File: src/rtl/screen_pkg.sv
// Shared page-controller types: sequencer states, one-hot page encodings
// used by the background/designer/colour-mapper layers, and the default key.
package screen_pkg;

  typedef enum logic [2:0] {
    ST_TITLE,
    ST_PLAY,
    ST_WIN,
    ST_LOSE,
    ST_FADE_OUT,
    ST_FADE_IN
  } screen_state_t;

  localparam logic [3:0] STATUS_TITLE = 4'b0001;
  localparam logic [3:0] STATUS_PLAY  = 4'b0010;
  localparam logic [3:0] STATUS_WIN   = 4'b0100;
  localparam logic [3:0] STATUS_LOSE  = 4'b1000;

  localparam logic [7:0] START_KEY_DEFAULT = 8'h28;

  // One-hot status word shown while a page state is active.
  function automatic logic [3:0] status_of(input screen_state_t s);
    case (s)
      ST_PLAY: return STATUS_PLAY;
      ST_WIN:  return STATUS_WIN;
      ST_LOSE: return STATUS_LOSE;
      default: return STATUS_TITLE;
    endcase
  endfunction

endpackage

File: src/rtl/screen_sequencer_frame_tick_gen.sv
// VGA vertical-sync synchroniser with a registered one-cycle pulse on the
// synchronised falling edge (3 clocks after the VGA_VS fall).
module frame_tick_gen (
  input  logic clk,
  input  logic rst_n,
  input  logic vga_vs,
  output logic frame_tick
);

  logic vs_meta;
  logic vs_sync;
  logic vs_prev;

  // Sync flops idle high (sync inactive) so reset never fakes an edge.
  always_ff @(posedge clk or negedge rst_n) begin
    if (!rst_n) begin
      vs_meta    <= 1'b1;
      vs_sync    <= 1'b1;
      vs_prev    <= 1'b1;
      frame_tick <= 1'b0;
    end else begin
      vs_meta    <= vga_vs;
      vs_sync    <= vs_meta;
      vs_prev    <= vs_sync;
      frame_tick <= vs_prev & ~vs_sync;
    end
  end

endmodule

File: src/rtl/screen_sequencer.sv
// Page controller: TITLE -> PLAY -> WIN/LOSE -> TITLE with frame-counted
// fade-out/fade-in around each page change, all switching on frame ticks.
module screen_sequencer
  import screen_pkg::*;
#(
  parameter int unsigned FADE_FRAMES = 32,
  parameter int unsigned HOLD_FRAMES = 120,
  parameter logic [7:0]  START_KEY   = START_KEY_DEFAULT
) (
  input  logic       Clk,
  input  logic       Reset_n,
  input  logic       VGA_VS,
  input  logic [7:0] keycode,
  input  logic       win,
  input  logic       lose,
  output logic [3:0] status,
  output logic [2:0] fade_level,
  output logic       page_change,
  output logic       game_rst
);

  localparam int unsigned FW = $clog2(FADE_FRAMES);
  localparam int unsigned HW = $clog2(HOLD_FRAMES + 1);
  localparam logic [FW-1:0] FADE_LAST = FW'(FADE_FRAMES - 1);
  localparam logic [HW-1:0] HOLD_LAST = HW'(HOLD_FRAMES);

  screen_state_t state, state_n, dest, dest_n;
  logic [FW-1:0] fade_cnt, fade_cnt_n, fade_inc;
  logic [HW-1:0] hold_cnt, hold_cnt_n;
  logic          key_pend, key_pend_n;
  logic [7:0]    key_prev;
  logic          key_hit;
  logic          frame_tick;
  logic [3:0]    status_n;
  logic [2:0]    fade_level_n;
  logic          page_change_n;

  frame_tick_gen u_frame_tick (
    .clk        (Clk),
    .rst_n      (Reset_n),
    .vga_vs     (VGA_VS),
    .frame_tick (frame_tick)
  );

  assign key_hit  = (keycode == START_KEY) && (key_prev != START_KEY);
  assign fade_inc = fade_cnt + 1'b1;

  // State, counters and all outputs are registered here.
  always_ff @(posedge Clk or negedge Reset_n) begin
    if (!Reset_n) begin
      state       <= ST_TITLE;
      dest        <= ST_TITLE;
      fade_cnt    <= '0;
      hold_cnt    <= '0;
      key_pend    <= 1'b0;
      key_prev    <= '0;
      status      <= STATUS_TITLE;
      fade_level  <= '0;
      page_change <= 1'b0;
      game_rst    <= 1'b1;
    end else begin
      state       <= state_n;
      dest        <= dest_n;
      fade_cnt    <= fade_cnt_n;
      hold_cnt    <= hold_cnt_n;
      key_pend    <= key_pend_n;
      key_prev    <= keycode;
      status      <= status_n;
      fade_level  <= fade_level_n;
      page_change <= page_change_n;
      game_rst    <= (state_n != ST_PLAY);
    end
  end

  // Next-state and next-output logic; every decision waits for frame_tick.
  always_comb begin
    state_n       = state;
    dest_n        = dest;
    fade_cnt_n    = fade_cnt;
    hold_cnt_n    = hold_cnt;
    key_pend_n    = key_pend;
    status_n      = status;
    fade_level_n  = fade_level;
    page_change_n = 1'b0;
    unique case (state)
      ST_TITLE: begin
        if (key_hit) key_pend_n = 1'b1;
        if (frame_tick && key_pend) begin
          dest_n  = ST_PLAY;
          state_n = ST_FADE_OUT;
        end
      end
      ST_PLAY: begin
        if (key_hit) key_pend_n = 1'b1;
        if (frame_tick && win) begin
          dest_n  = ST_WIN;
          state_n = ST_FADE_OUT;
        end else if (frame_tick && lose) begin
          dest_n  = ST_LOSE;
          state_n = ST_FADE_OUT;
        end
      end
      ST_WIN, ST_LOSE: begin
        if (key_hit && hold_cnt == HOLD_LAST) key_pend_n = 1'b1;
        if (frame_tick) begin
          if (hold_cnt != HOLD_LAST) begin
            hold_cnt_n = hold_cnt + 1'b1;
          end else if (key_pend) begin
            dest_n  = ST_TITLE;
            state_n = ST_FADE_OUT;
          end
        end
      end
      ST_FADE_OUT: begin
        if (frame_tick) begin
          if (fade_cnt == FADE_LAST) begin
            status_n      = status_of(dest);
            page_change_n = 1'b1;
            fade_cnt_n    = '0;
            fade_level_n  = 3'd7;
            state_n       = ST_FADE_IN;
          end else begin
            fade_cnt_n   = fade_inc;
            fade_level_n = fade_inc[FW-1 -: 3];
          end
        end
      end
      ST_FADE_IN: begin
        if (frame_tick) begin
          if (fade_cnt == FADE_LAST) begin
            fade_cnt_n   = '0;
            fade_level_n = '0;
            hold_cnt_n   = '0;
            state_n      = dest;
          end else begin
            fade_cnt_n   = fade_inc;
            fade_level_n = 3'd7 - fade_inc[FW-1 -: 3];
          end
        end
      end
      default: state_n = ST_TITLE;
    endcase
    // Any state change drops a pending key, including one hit this cycle.
    if (state_n != state) key_pend_n = 1'b0;
  end

endmodule

File: config.mk
export PLATFORM = ihp-sg13g2
export DESIGN_NAME = screen_sequencer
export DESIGN_NICKNAME = d
export VERILOG_FILES = /design/src/rtl/screen_pkg.sv /design/src/rtl/screen_sequencer_frame_tick_gen.sv /design/src/rtl/screen_sequencer.sv
export SDC_FILE = /design/constraint.sdc
export NUM_CORES = 1
export LEC_CHECK = 0
export ABC_CLOCK_PERIOD_IN_PS = 1100
export BUFFER_PORTS_ARGS = -buffer_cell sg13g2_buf_2
export CAP_MARGIN = 30
export CORE_ASPECT_RATIO = 1.25
export CORE_MARGIN = 24
export CORE_UTILIZATION = 34
export CTS_BUF_LIST = sg13g2_buf_4
export DETAILED_ROUTE_END_ITERATION = 12
export GPL_TIMING_DRIVEN = 0
export PLACE_DENSITY = 0.53
export SETUP_SLACK_MARGIN = 0.1
export SLEW_MARGIN = 10
export SYNTH_ARGS = -nofsm -noshare
export SYNTH_HDL_FRONTEND = slang
export SYNTH_HIERARCHICAL = 1
export SYNTH_SLANG_ARGS = --single-unit
File: constraint.sdc
create_clock -name Clk -period 1.1 [get_ports Clk]
set_input_delay 0.055 -clock Clk [delete_from_list [all_inputs] [get_ports Clk]]
set_output_delay 0.055 -clock Clk [all_outputs]
set_load 0.05 [all_outputs]
Yosys cells after proc, flatten, opt, wreduce, memory -nomap -nowiden
Index checks and enable logic that the tools add are counted.
W data, S select, Z words.

storage, ports and cells
  ROM bits = 0
  output and inout bits = 9
  register bits = 40
  memories kept = 0
  memory bits (writable) = 0
  input port bits = 13
  bits in latches = 0

operators by class
  multiply operators = 0
  reduce and logical (&&, ||, !) cells = 19
  shift-type cells = 0
  bitwise logic cells = 2
  order comparisons = 0
  muxes and demuxes = 37
  equal/unequal tests = 26
  div/mod/pow operators = 0
  add/sub/neg operators = 3

operators by type and width
  cell                   count
  $mux W3                20
  $mux W7                4
  $pmux W3 S5            1
  $pmux W7 S2            1
  $eq A3 B2 Y1 const B   4
  $pmux W4 S3            1
  $ne A2 B2 Y1 const B   5
  $pmux W3 S3            1
  $reduce_and A3 Y1      3
  $eq A8 B6 Y1 const B   1
  $ne A8 B6 Y1 const B   1
  $add A7 B1 Y7 const B  1
  $eq A7 B7 Y1 const B   1
  $ne A7 B7 Y1 const B   1
  $eq A3 B1 Y1 const B   2
  $eq A3 B3 Y1 const B   2
  $mux W1                6
  $ne A2 B1 Y1 const B   3
  $ne A3 B1 Y1 const B   2
  $ne A3 B3 Y1 const B   2
  $pmux W3 S2            1
  $reduce_and A6 Y1      1
  $reduce_bool A3 Y1     2
  $reduce_or A2 Y1       3
  other kinds (13)       18

Logic depth before layout (Yosys ltp)
Gate-level depths: netlist (run 1).

  word-level depth = 7
  gate-level depth with buffers = 6

Hierarchy
The synthesis (run 1) kept the hierarchy.

modules (own cells, without submodules)
  module            seq. area each (sq um)  area each (sq um)  cells an instance  times used
  screen_sequencer  1714.6                  3020.7             171                1
  frame_tick_gen    196.0                   214.1              6                  1

Worst setup path before layout (run 1)
No wires, ideal clock.

  path kind = register to register
  start = register state[2]
  end = register status[1]
  cell stages (with the launch flop) = 5
  data arrival time = 0.949 ns
  setup slack = 0.028 ns
  period minus slack after synthesis = 1.072 ns
  data required time = 0.977 ns
  path through = dfrbpq_1 -> nor2b_2 -> nand2_2 -> nor4_2 -> mux2_1

between the ends
  word-level cells in the longest chain between the ends = 2

ends and longest elaborated chain
  item                                line                    source
  start, declared                     screen_sequencer.sv:27  screen_state_t state, state_n, dest, dest_n;
  start signal, assigned              screen_sequencer.sv:62  state <= state_n;
  $eq A3 B3 Y1                        screen_sequencer.sv:85  unique case (state)
  $reduce_and A3 Y1 (no source line)  --
  end signal, assigned                screen_sequencer.sv:68  status <= status_n;
  end, declared                       screen_sequencer.sv:16  output logic [3:0] status,

Every way passes these cells.
A chain may end at the register's enable or synchronous reset.

Final worst setup path (run 1)
  start = register u_frame_tick.frame_tick
  end = register dest[0]

between the ends
  word-level cells in the longest chain between the ends = 3
  elaborated cells between the ends (all ways) = 9

ends and longest elaborated chain
  item                                                               line                                                                    source
  start, declared                                                    screen_sequencer_frame_tick_gen.sv:7                                    output logic frame_tick
  start signal, assigned                                             screen_sequencer_frame_tick_gen.sv:25                                   frame_tick <= vs_prev & ~vs_sync;
  $logic_and A1 B1 Y1, on equally long branches                      screen_sequencer.sv:95, screen_sequencer.sv:88, screen_sequencer.sv:98
  $ne A3 B3 Y1 (no source line), or another cell as far along        --
  $reduce_and A6 Y1 (no source line) or $pmux W3 S3 (tied branches)  --
  end signal, assigned                                               screen_sequencer.sv:63                                                  dest <= dest_n;
  end, declared                                                      screen_sequencer.sv:27

Parallel ways exist; a longest one is shown, timed or not.

==> results of run 1 <==
cell usage after synthesis (all sizes together):
| cell type | count | area share |
|---|---|---|
| a21o | 3 | 0.012 |
| a21oi | 12 | 0.034 |
| a221oi | 1 | 0.0045 |
| a22oi | 6 | 0.020 |
| and2 | 6 | 0.017 |
| and3 | 2 | 0.0079 |
| buf | 3 | 0.0090 |
| dfrbpq | 39 | 0.59 |
| inv | 14 | 0.024 |
| mux2 | 4 | 0.022 |
| nand2 | 18 | 0.042 |
| nand2b | 2 | 0.0056 |
| nand3 | 6 | 0.017 |
| nand3b | 1 | 0.0039 |
| nand4 | 1 | 0.0034 |
| nor2 | 14 | 0.031 |
| nor2b | 7 | 0.023 |
| nor3 | 3 | 0.0084 |
| nor4 | 6 | 0.027 |
| o21ai | 19 | 0.053 |
| or4 | 2 | 0.0095 |
| xnor2 | 7 | 0.031 |
| xor2 | 1 | 0.0045 |
worst paths after layout:
kind                                          from  slack [ps]                   end  cells after the start
setup reg to reg           u_frame_tick/frame_tick          30               dest[0]                      7
max in group asynchronous                  Reset_n         300               dest[0]                      4
min in group asynchronous                  Reset_n         230             status[0]                      2
hold reg to reg               u_frame_tick/vs_meta         200  u_frame_tick/vs_sync                      0
setup / recovery           u_frame_tick/frame_tick          30               dest[0]                      7
hold / removal                                lose         190              game_rst                      4
cell type report:
| cell class | instances | area share |
|---|---|---|
| Timing Repair Buffer | 66 | 0.167 |
| Clock buffer | 9 | 0.0312 |
| Multi-Input combinational cell | 121 | 0.305 |
| Sequential cell | 39 | 0.459 |
| Inverter | 14 | 0.0182 |
| Clock inverter | 7 | 0.00909 |
| Buffer | 3 | 0.0113 |
registers in the layout (all words and copies together), names as in the netlist, 2 cells and up:
name	count
hold_cnt	7
dest	2
fade_cnt	5
state	3
fade_level	3
key_prev	8
status	4
logic make-up after synthesis:
logic type | Yosys count | share of synthesized area
AOI/OAI and AO/OA | 41 | 0.123
xor gates and xnor gates | 8 | 0.0359
buffers and inverters | 17 | 0.0325
DFF | 39 | 0.591
muxes | 4 | 0.0224
and+or+nand+nor | 68 | 0.195
worst max-delay path, delay by kind of cell, from the launching register on:
kind,cells,cell delay [ps]
flops,1,190
mux,1,140
compound gates,1,80
simple gates,2,240
buf+inv,3,280
power by group:
| part | switching [mW] | total (mW) | internal, mW |
|---|---|---|---|
| Sequential | 0.111 | 2.32 | 2.21 |
| Combinational | 0.532 | 0.964 | 0.432 |
| Clock | 0.330 | 0.650 | 0.319 |
| Total | 0.973 | 3.94 | 2.96 |
per-layer routing:
layer | routed length (um) | share of wire | vias up
Metal5 | 0 | 0 | -
Metal3 | 2480 | 0.41 | 37
Metal2 | 3260 | 0.54 | 635
Metal1 | - | - | 802
Metal4 | 270 | 0.045 | 0
repair_timing:
item	in CTS	in global routing
hold buffers	9	0
hold endpoints to repair	9	0
resized for setup	18	20
setup endpoints to repair	21	24
pin swaps	9	8
setup buffers	18	9
==> results.cfg, run 1 <==
[placement]
port_buffers = 21
placed_cells = 207
placement.cell_area_um2 = 3490
post-place-ws_ps = -207
finalWeightedCongestion = 0.466
dp_hpwl_mm = 4.06

[pwr]
cellPowerDensity_nw_per_um2 = 939
finalPower_mw = 3.94
cellLeakagePower_nw = 333
power.ir.vdd_worst_v = 0.00517

[drt]
drt-wirelength-per-cell_um = 23.2
via_density = 5.69
vias = 1474
wl_mm = 6.02
drt_iter0_drc = 63
drc_violation_count_after_routing = 0
drt_first_pass_iters = 4
route.antenna.remaining_nets = 0

[setup_path]
worst_path_largest_cell_delay_ps = 190
crit_fanout = 8
cp-end-kind = register
timing.critical_path.from_type = register
data_arrival_time_of_the_critical_path_ps = 1170
critPathRequiredTime_ps = 1200
crit_path_top_delay_cell = sg13g2_dfrbpq_1
path_cells = buf_8, buf_8, nand2_2, nor4_2, a221oi_1, buf_2, mux2_1
path_common_cell = sg13g2_buf_8
worst-setup-path-type = reg2reg

[sta]
clock-skew-final_ps = 8.98
holdWs_ps = 189
max-slew-margin-rel = 0.906
fanout_violations = 0
finalWorstPathRequiredPeriod_ps = 1070
setup-violations-final = 0
min_period_over_period = 0.971
setup_ws_ps = 31.4
achievable_frequency_mhz = 936
unrepaired_setup_endpoints_after_global_routing = true
slew_viol_final = 0
hold_violations = 0
worstMarginPinSlew_ps = 236
final.setup.tns_ps = 0

[flow_run]
maxCapViolCount = 0

[run_status]
run_status = finished clean

[synthesis]
syn_area_um2 = 3240
cell_count_after_synthesis = 177
yosys_register_bits = 39
number_of_nets_in_the_synthesized_netlist = 190
synth.distinct_cells = 28
post_synth.cell_area_avg_um2 = 18.3
synth-warning-count = 4
post_synthesis_sequential_area_ratio = 0.591

[floorplan]
fp-row-count = 28
die_y_um = 157
count_of_inserted_tapcells = 0
coreArea_um2 = 9200
total_die_area_um2 = 21200
top_level_ports = 22
die_x_um = 135
initial_standard_cell_utilization_of_the_core = 0.352

[global_routing]
grt_use_metal2 = 0.104
global_route_wire_length_before_repair_mm = 9.27
grt_max_degree = 9
grt_pass1_vias = 1565
use_metal3 = 0.0611
grt_antenna_before_repair = 0
gr-max-usage-layer = Metal2
groute.usage.overall = 0.0404
gr-usage-metal4 = 0.00176
grt_overflow = 0

[layout]
post-route-cell-area_um2 = 4190
finalNetCount = 267
syn_to_final_growth_pct = 29.6
multi_input_comb_area_um2 = 1280
final_core_density = 0.456
layout.area.seq_um2 = 1920
drive_above_1_share = 0.278
mostFrequentLayoutCell = sg13g2_dfrbpq_1
n_diodes = 0
final_cell_mix = sg13g2_dfrbpq_1 (32), sg13g2_buf_2 (28), sg13g2_buf_1 (24)
final_cells = 259
fillCellCount = 559

[cts]
clockBufferDepth = 2
cts_bufs_inserted = 9
cts-root-buf = sg13g2_buf_4
ctsHtreeMaxLevel = 3
worstSkewPairLatency_ps = 230
cts.sink_count = 39
clk_pin_slew_worst_paths_ps = 40
cts_tree = built

[hold_path]
timing.hold.worst.class = in2reg
(Power assumes the default switching activity.)
==> run 2: changes to the inputs <==
--- a/config.mk
+++ b/config.mk
@@ -11,7 +11,7 @@
 export CORE_ASPECT_RATIO = 1.25
 export CORE_MARGIN = 24
 export CORE_UTILIZATION = 34
-export CTS_BUF_LIST = sg13g2_buf_4
+export CTS_BUF_LIST = sg13g2_buf_4 sg13g2_buf_8
 export DETAILED_ROUTE_END_ITERATION = 12
 export GPL_TIMING_DRIVEN = 0
 export PLACE_DENSITY = 0.53
@@ -21,3 +21,4 @@
 export SYNTH_HDL_FRONTEND = slang
 export SYNTH_HIERARCHICAL = 1
 export SYNTH_SLANG_ARGS = --single-unit
+export TNS_END_PERCENT = 1
==> run 2 against run 1 <==
Against the previous run:
- sequential cell count is the same
- worst hold slack lost 15 ps
- global-route usage hardly changed
- clock power is 4.6% lower
- first-iteration DRC count increased by 13%
- critical endpoint is now dest[1]
- final area down 3.1%
- setup slack improved by 1.1 ps
==> results.cfg, run 2 (synthesis gave the netlist of run 1 again) <==
[placement]
placement.cell_area_um2 = 3500
finalWeightedCongestion = 0.465
dp_hpwl_mm = 4.07
port_buffers = 21

[sta]
fanout_violations = 0
hold_violations = 0
slew_viol_final = 0
max-slew-margin-rel = 0.906
achievable_frequency_mhz = 937
holdWs_ps = 174
unrepaired_setup_endpoints_after_global_routing = true
setup-violations-final = 0
min_period_over_period = 0.970
worstMarginPinSlew_ps = 236
clock-skew-final_ps = 6.03
finalWorstPathRequiredPeriod_ps = 1070

[cts]
cts_tree = built
cts-root-buf = sg13g2_buf_4
worstSkewPairLatency_ps = 230
clk_pin_slew_worst_paths_ps = 40
cts.sink_count = 39
cts_bufs_inserted = 9
ctsHtreeMaxLevel = 3
clockBufferDepth = 2

[pwr]
power_switching_mw = 0.932
share_seq_of_total_power = 0.613
power.ir.vdd_worst_v = 0.00697
power_switching_share = 0.244
cellLeakagePower_nw = 344
finalPower_mw = 3.82
power.internal_mw = 2.89
cellPowerDensity_nw_per_um2 = 941
comb_power_share = 0.225
share_clk_of_total_power = 0.162

[layout]
syn_to_final_growth_pct = 25.6
largest_register_ff_count = 8
top_register = key_prev
drive_above_1_share = 0.266
n_diodes = 0
reg_top3 = key_prev (8), hold_cnt (7), fade_cnt (5)
final_cell_mix = sg13g2_dfrbpq_1 (33), sg13g2_buf_2 (29), sg13g2_buf_1 (21)
finalNetCount = 262
mostFrequentLayoutCell = sg13g2_dfrbpq_1
post-route-cell-area_um2 = 4060

[setup_path]
timing.critical_path.from_type = register
worst-setup-path-type = reg2reg
data_arrival_time_of_the_critical_path_ps = 1180
path_cells = nor2b_2, nor2b_1, a221oi_1, buf_2, buf_1, a21o_1
critical_path.startpoint = state[1]
r2r-start = state[1]
category_of_cells_accounting_for_the_largest_share_of_critical_path_delay = simple AND/OR/NAND/NOR gates
critPathRequiredTime_ps = 1210
crit_fanout = 6
cp-end-kind = register
critical_path_buffer_and_inverter_count = 2
crit_path_top_delay_cell = sg13g2_dfrbpq_1
worst_path_largest_cell_delay_ps = 260

[drt]
wl_mm = 5.88
drt_first_pass_iters = 4
route.metal4.wl_um = 341
drt_iter0_drc = 71
route.metal3.wl_mm = 2.64
drc_violation_count_after_routing = 0
route.antenna.remaining_nets = 0
route.layer.metal2.wl_mm = 2.90
drt-wirelength-per-cell_um = 23.7
vias = 1496
via_density = 6.03

[global_routing]
grt_pass1_vias = 1541
groute.usage.overall = 0.0409
grt_max_degree = 9
grt_overflow = 0
grt_antenna_before_repair = 0
global_route_wire_length_before_repair_mm = 9.38

[flow_run]
maxCapViolCount = 0

[floorplan]
coreArea_um2 = 9200
initial_standard_cell_utilization_of_the_core = 0.352
top_level_ports = 22
total_die_area_um2 = 21200
count_of_inserted_tapcells = 0
fp-row-count = 28
die_y_um = 157
die_x_um = 135

[hold_path]
timing.hold.worst.class = in2async

[run_status]
run_status = finished clean
-- run 2: timing repair --
item	in CTS	in global routing
hold endpoints to repair	9	0
pin swaps	9	13
setup buffers	14	7
endpoints found under the setup margin	24	24
hold buffers	9	0
resized for setup	12	17
-- run 2: layer usage --
layer   track usage  up-vias  part of all wire
Metal5            0        -                 0
Metal4      0.00351        0             0.058
Metal3       0.0653       50              0.45
Metal2       0.0987      662              0.49
Metal1            -      784                 -
-- run 2: worst register-to-register path: stages (launching register included) --
cell and delay (ps):
sg13g2_dfrbpq_1 260, sg13g2_nor2b_2 170, sg13g2_nor2b_1 140, sg13g2_a221oi_1 110, sg13g2_buf_2 120, sg13g2_buf_1 60, sg13g2_a21o_1 100
-- run 2: path summary, 6_finish.rpt --
kind	endpoint	slack (ps)	cells past startpoint
worst max-delay path	dest[1]	30	6
worst min-delay path	fade_level[0]	170	2
worst max register to register	dest[1]	30	6
worst min register to register	u_frame_tick/vs_sync	200	0
max in group asynchronous	status[0]	360	4
min in group Clk	dest[0]	190	4
-- run 2: final cells by class --
type                            count  area, um2
Fill cell                         551       5130
Sequential cell                    39       1920
Multi-Input combinational cell    121       1270
Timing Repair Buffer               61        624
Clock buffer                        9        131
Inverter                           14       76.2
Buffer                              3       38.1
Clock inverter                      1       5.44
-- run 2: metrics by stage --
step / worst slack [ps] / util / TNS [ps] / std cells
6_report: 32.5 / 0.442 / 0 / 248
5_1_grt: -51.4 / 0.442 / -261 / 248
4_1_cts: 23.7 / 0.430 / 0 / 241
3_5_place_dp: -162 / 0.380 / -2140 / 208
3_3_place_gp: -139 / 0.373 / -1570 / 198
2_1_floorplan: 28.0 / - / 0 / 177
-- run 2: power by group through the flow --
stage | combinational, mW | clock [mW] | sequential, mW
after floorplan | 0.432 | 0 | 2.41
after global placement | 0.703 | 0 | 2.34
after detailed placement | 0.726 | 0 | 2.35
after CTS | 0.812 | 0.635 | 2.33
after global routing | 0.961 | 0.697 | 2.37
final | 0.858 | 0.620 | 2.34
==> run 3: changes to the inputs <==
--- a/config.mk
+++ b/config.mk
@@ -13,8 +13,9 @@
 export CORE_UTILIZATION = 34
 export CTS_BUF_LIST = sg13g2_buf_4 sg13g2_buf_8
 export DETAILED_ROUTE_END_ITERATION = 12
+export GPL_ROUTABILITY_DRIVEN = 0
 export GPL_TIMING_DRIVEN = 0
-export PLACE_DENSITY = 0.53
+export PLACE_DENSITY = 0.63
 export SETUP_SLACK_MARGIN = 0.1
 export SLEW_MARGIN = 10
 export SYNTH_ARGS = -nofsm -noshare
==> run 3 against run 2 <==
Against the previous run:
- sequential share of layout area grew 1.0 points
- maximum frequency grew 0.76%
- non-clock buffer count shrank 11
- final area shrank 2.2%
- combinational power shrank 9.1%
- count of clock-buffer cells in the layout is the same
- utilization shrank 0.99 points
- critical path depth grew 1
- global-route usage shrank 0.15 points
- die area is the same
- register-to-register slack is essentially flat
==> results.cfg, run 3 (synthesis gave the netlist of run 1 again) <==
[run_status]
run_status = finished clean

[layout]
top_register = key_prev
post-route-cell-area_um2 = 3970
largest_register_ff_count = 8
finalNetCount = 251
final_cell_mix = sg13g2_dfrbpq_1 (34), sg13g2_buf_2 (27), sg13g2_o21ai_1 (19)
mostFrequentLayoutCell = sg13g2_dfrbpq_1
drive_above_1_share = 0.270
reg_top3 = key_prev (8), hold_cnt (7), fade_cnt (5)
syn_to_final_growth_pct = 22.8
n_diodes = 0

[floorplan]
initial_standard_cell_utilization_of_the_core = 0.352
coreArea_um2 = 9200
count_of_inserted_tapcells = 0
fp-row-count = 28
total_die_area_um2 = 21200
die_x_um = 135
die_y_um = 157
top_level_ports = 22

[global_routing]
grt_overflow = 0
grt_antenna_before_repair = 0
groute.usage.overall = 0.0393
global_route_wire_length_before_repair_mm = 9.04
grt_pass1_vias = 1494
grt_max_degree = 9

[cts]
cts-root-buf = sg13g2_buf_4
cts_tree = built
ctsHtreeMaxLevel = 3
clk_pin_slew_worst_paths_ps = 40
clockBufferDepth = 2
cts_bufs_inserted = 9
cts.sink_count = 39
worstSkewPairLatency_ps = 230

[placement]
dp_hpwl_mm = 4.02
placement.cell_area_um2 = 3490
port_buffers = 21

[sta]
holdWs_ps = 164
finalWorstPathRequiredPeriod_ps = 1060
clock-skew-final_ps = 6.62
unrepaired_setup_endpoints_after_global_routing = true
hold_violations = 0
worstMarginPinSlew_ps = 232
max-slew-margin-rel = 0.908
setup-violations-final = 0
achievable_frequency_mhz = 944
fanout_violations = 0
slew_viol_final = 0
final.setup.tns_ps = 0
min_period_over_period = 0.963

[setup_path]
setup.reg_to_reg.worst_slack_ps = 40
crit_fanout = 8
timing.reg2reg.worst_path_depth = 7
worst-setup-path-type = reg2reg
timing.critical_path.from_type = register
cp-end-kind = register
data_arrival_time_of_the_critical_path_ps = 1160
critical_path.startpoint = state[0]
r2r-start = state[0]
critPathRequiredTime_ps = 1200
worst_r2r_endpoint = game_rst

[drt]
via_density = 6.16
vias = 1459
wl_mm = 5.76
drc_violation_count_after_routing = 0
route.antenna.remaining_nets = 0
drt_iter0_drc = 79
drt-wirelength-per-cell_um = 24.3
drt_first_pass_iters = 4

[hold_path]
timing.hold.worst.class = in2reg
min_from = lose
number_of_stages_on_the_worst_hold_path = 4
min_to = state[0]

[pwr]
cellLeakagePower_nw = 346
power.ir.vdd_worst_v = 0.00548
cellPowerDensity_nw_per_um2 = 942

[flow_run]
maxCapViolCount = 0
==> run 3: what timing repair did <==
| action | 4_1_cts | 5_1_grt |
|---|---|---|
| endpoints found under the setup margin | 32 | 32 |
| endpoints found under the hold margin | 9 | 0 |
| resized for setup | 9 | 18 |
| setup buffers | 9 | 2 |
| pin swaps | 8 | 8 |
| hold buffers | 9 | 0 |
==> run 3: critical path, stage by stage, from the launching register on <==
cell             delay [ps]
sg13g2_dfrbpq_1         200
sg13g2_buf_2            110
sg13g2_buf_4            120
sg13g2_nor2_1            60
sg13g2_a221oi_1         140
sg13g2_buf_2            130
sg13g2_o21ai_1           70
sg13g2_nor3_1           100
==> run 3: cell type report <==
cell class | count | area, um2
Buffer | 3 | 47.2
Clock inverter | 1 | 5.44
Inverter | 14 | 76.2
Clock buffer | 9 | 131
Sequential cell | 39 | 1920
Multi-Input combinational cell | 121 | 1270
Timing Repair Buffer | 50 | 523
Fill cell | 554 | 5220
==> run 3: through the flow <==
step	worst slack [ps]	cells	utilization	power [mW]
after floorplan	28.0	177	-	2.84
after global routing	-52.8	237	0.432	3.92
after global placement	-174	198	0.373	3.04
final	40.5	237	0.432	3.74
after CTS	33.9	235	0.423	3.72
after detailed placement	-173	207	0.380	3.06
==> run 3: power by group <==
part | internal, mW | switching, mW
clock network | 0.302 | 0.312
logic | 0.325 | 0.455
registers | 2.22 | 0.135
total | 2.84 | 0.901
==> run 3: metal layers <==
metal	routed length (um)	track usage	up-vias
Metal2	3120	0.0972	662
Metal3	2530	0.0638	30
Metal4	117	0	0
Metal5	0	0	-
Metal1	-	-	767
==> run 3: how the worst max path moves through the flow <==
stage | to | slack, ps | depth (start not counted)
floorplan | status[1] | 30 | 4
global placement | status[1] | -170 | 4
detailed placement | dest[0] | -170 | 6
CTS | game_rst | 30 | 5
global route | game_rst | -50 | 7
finish | game_rst | 40 | 7
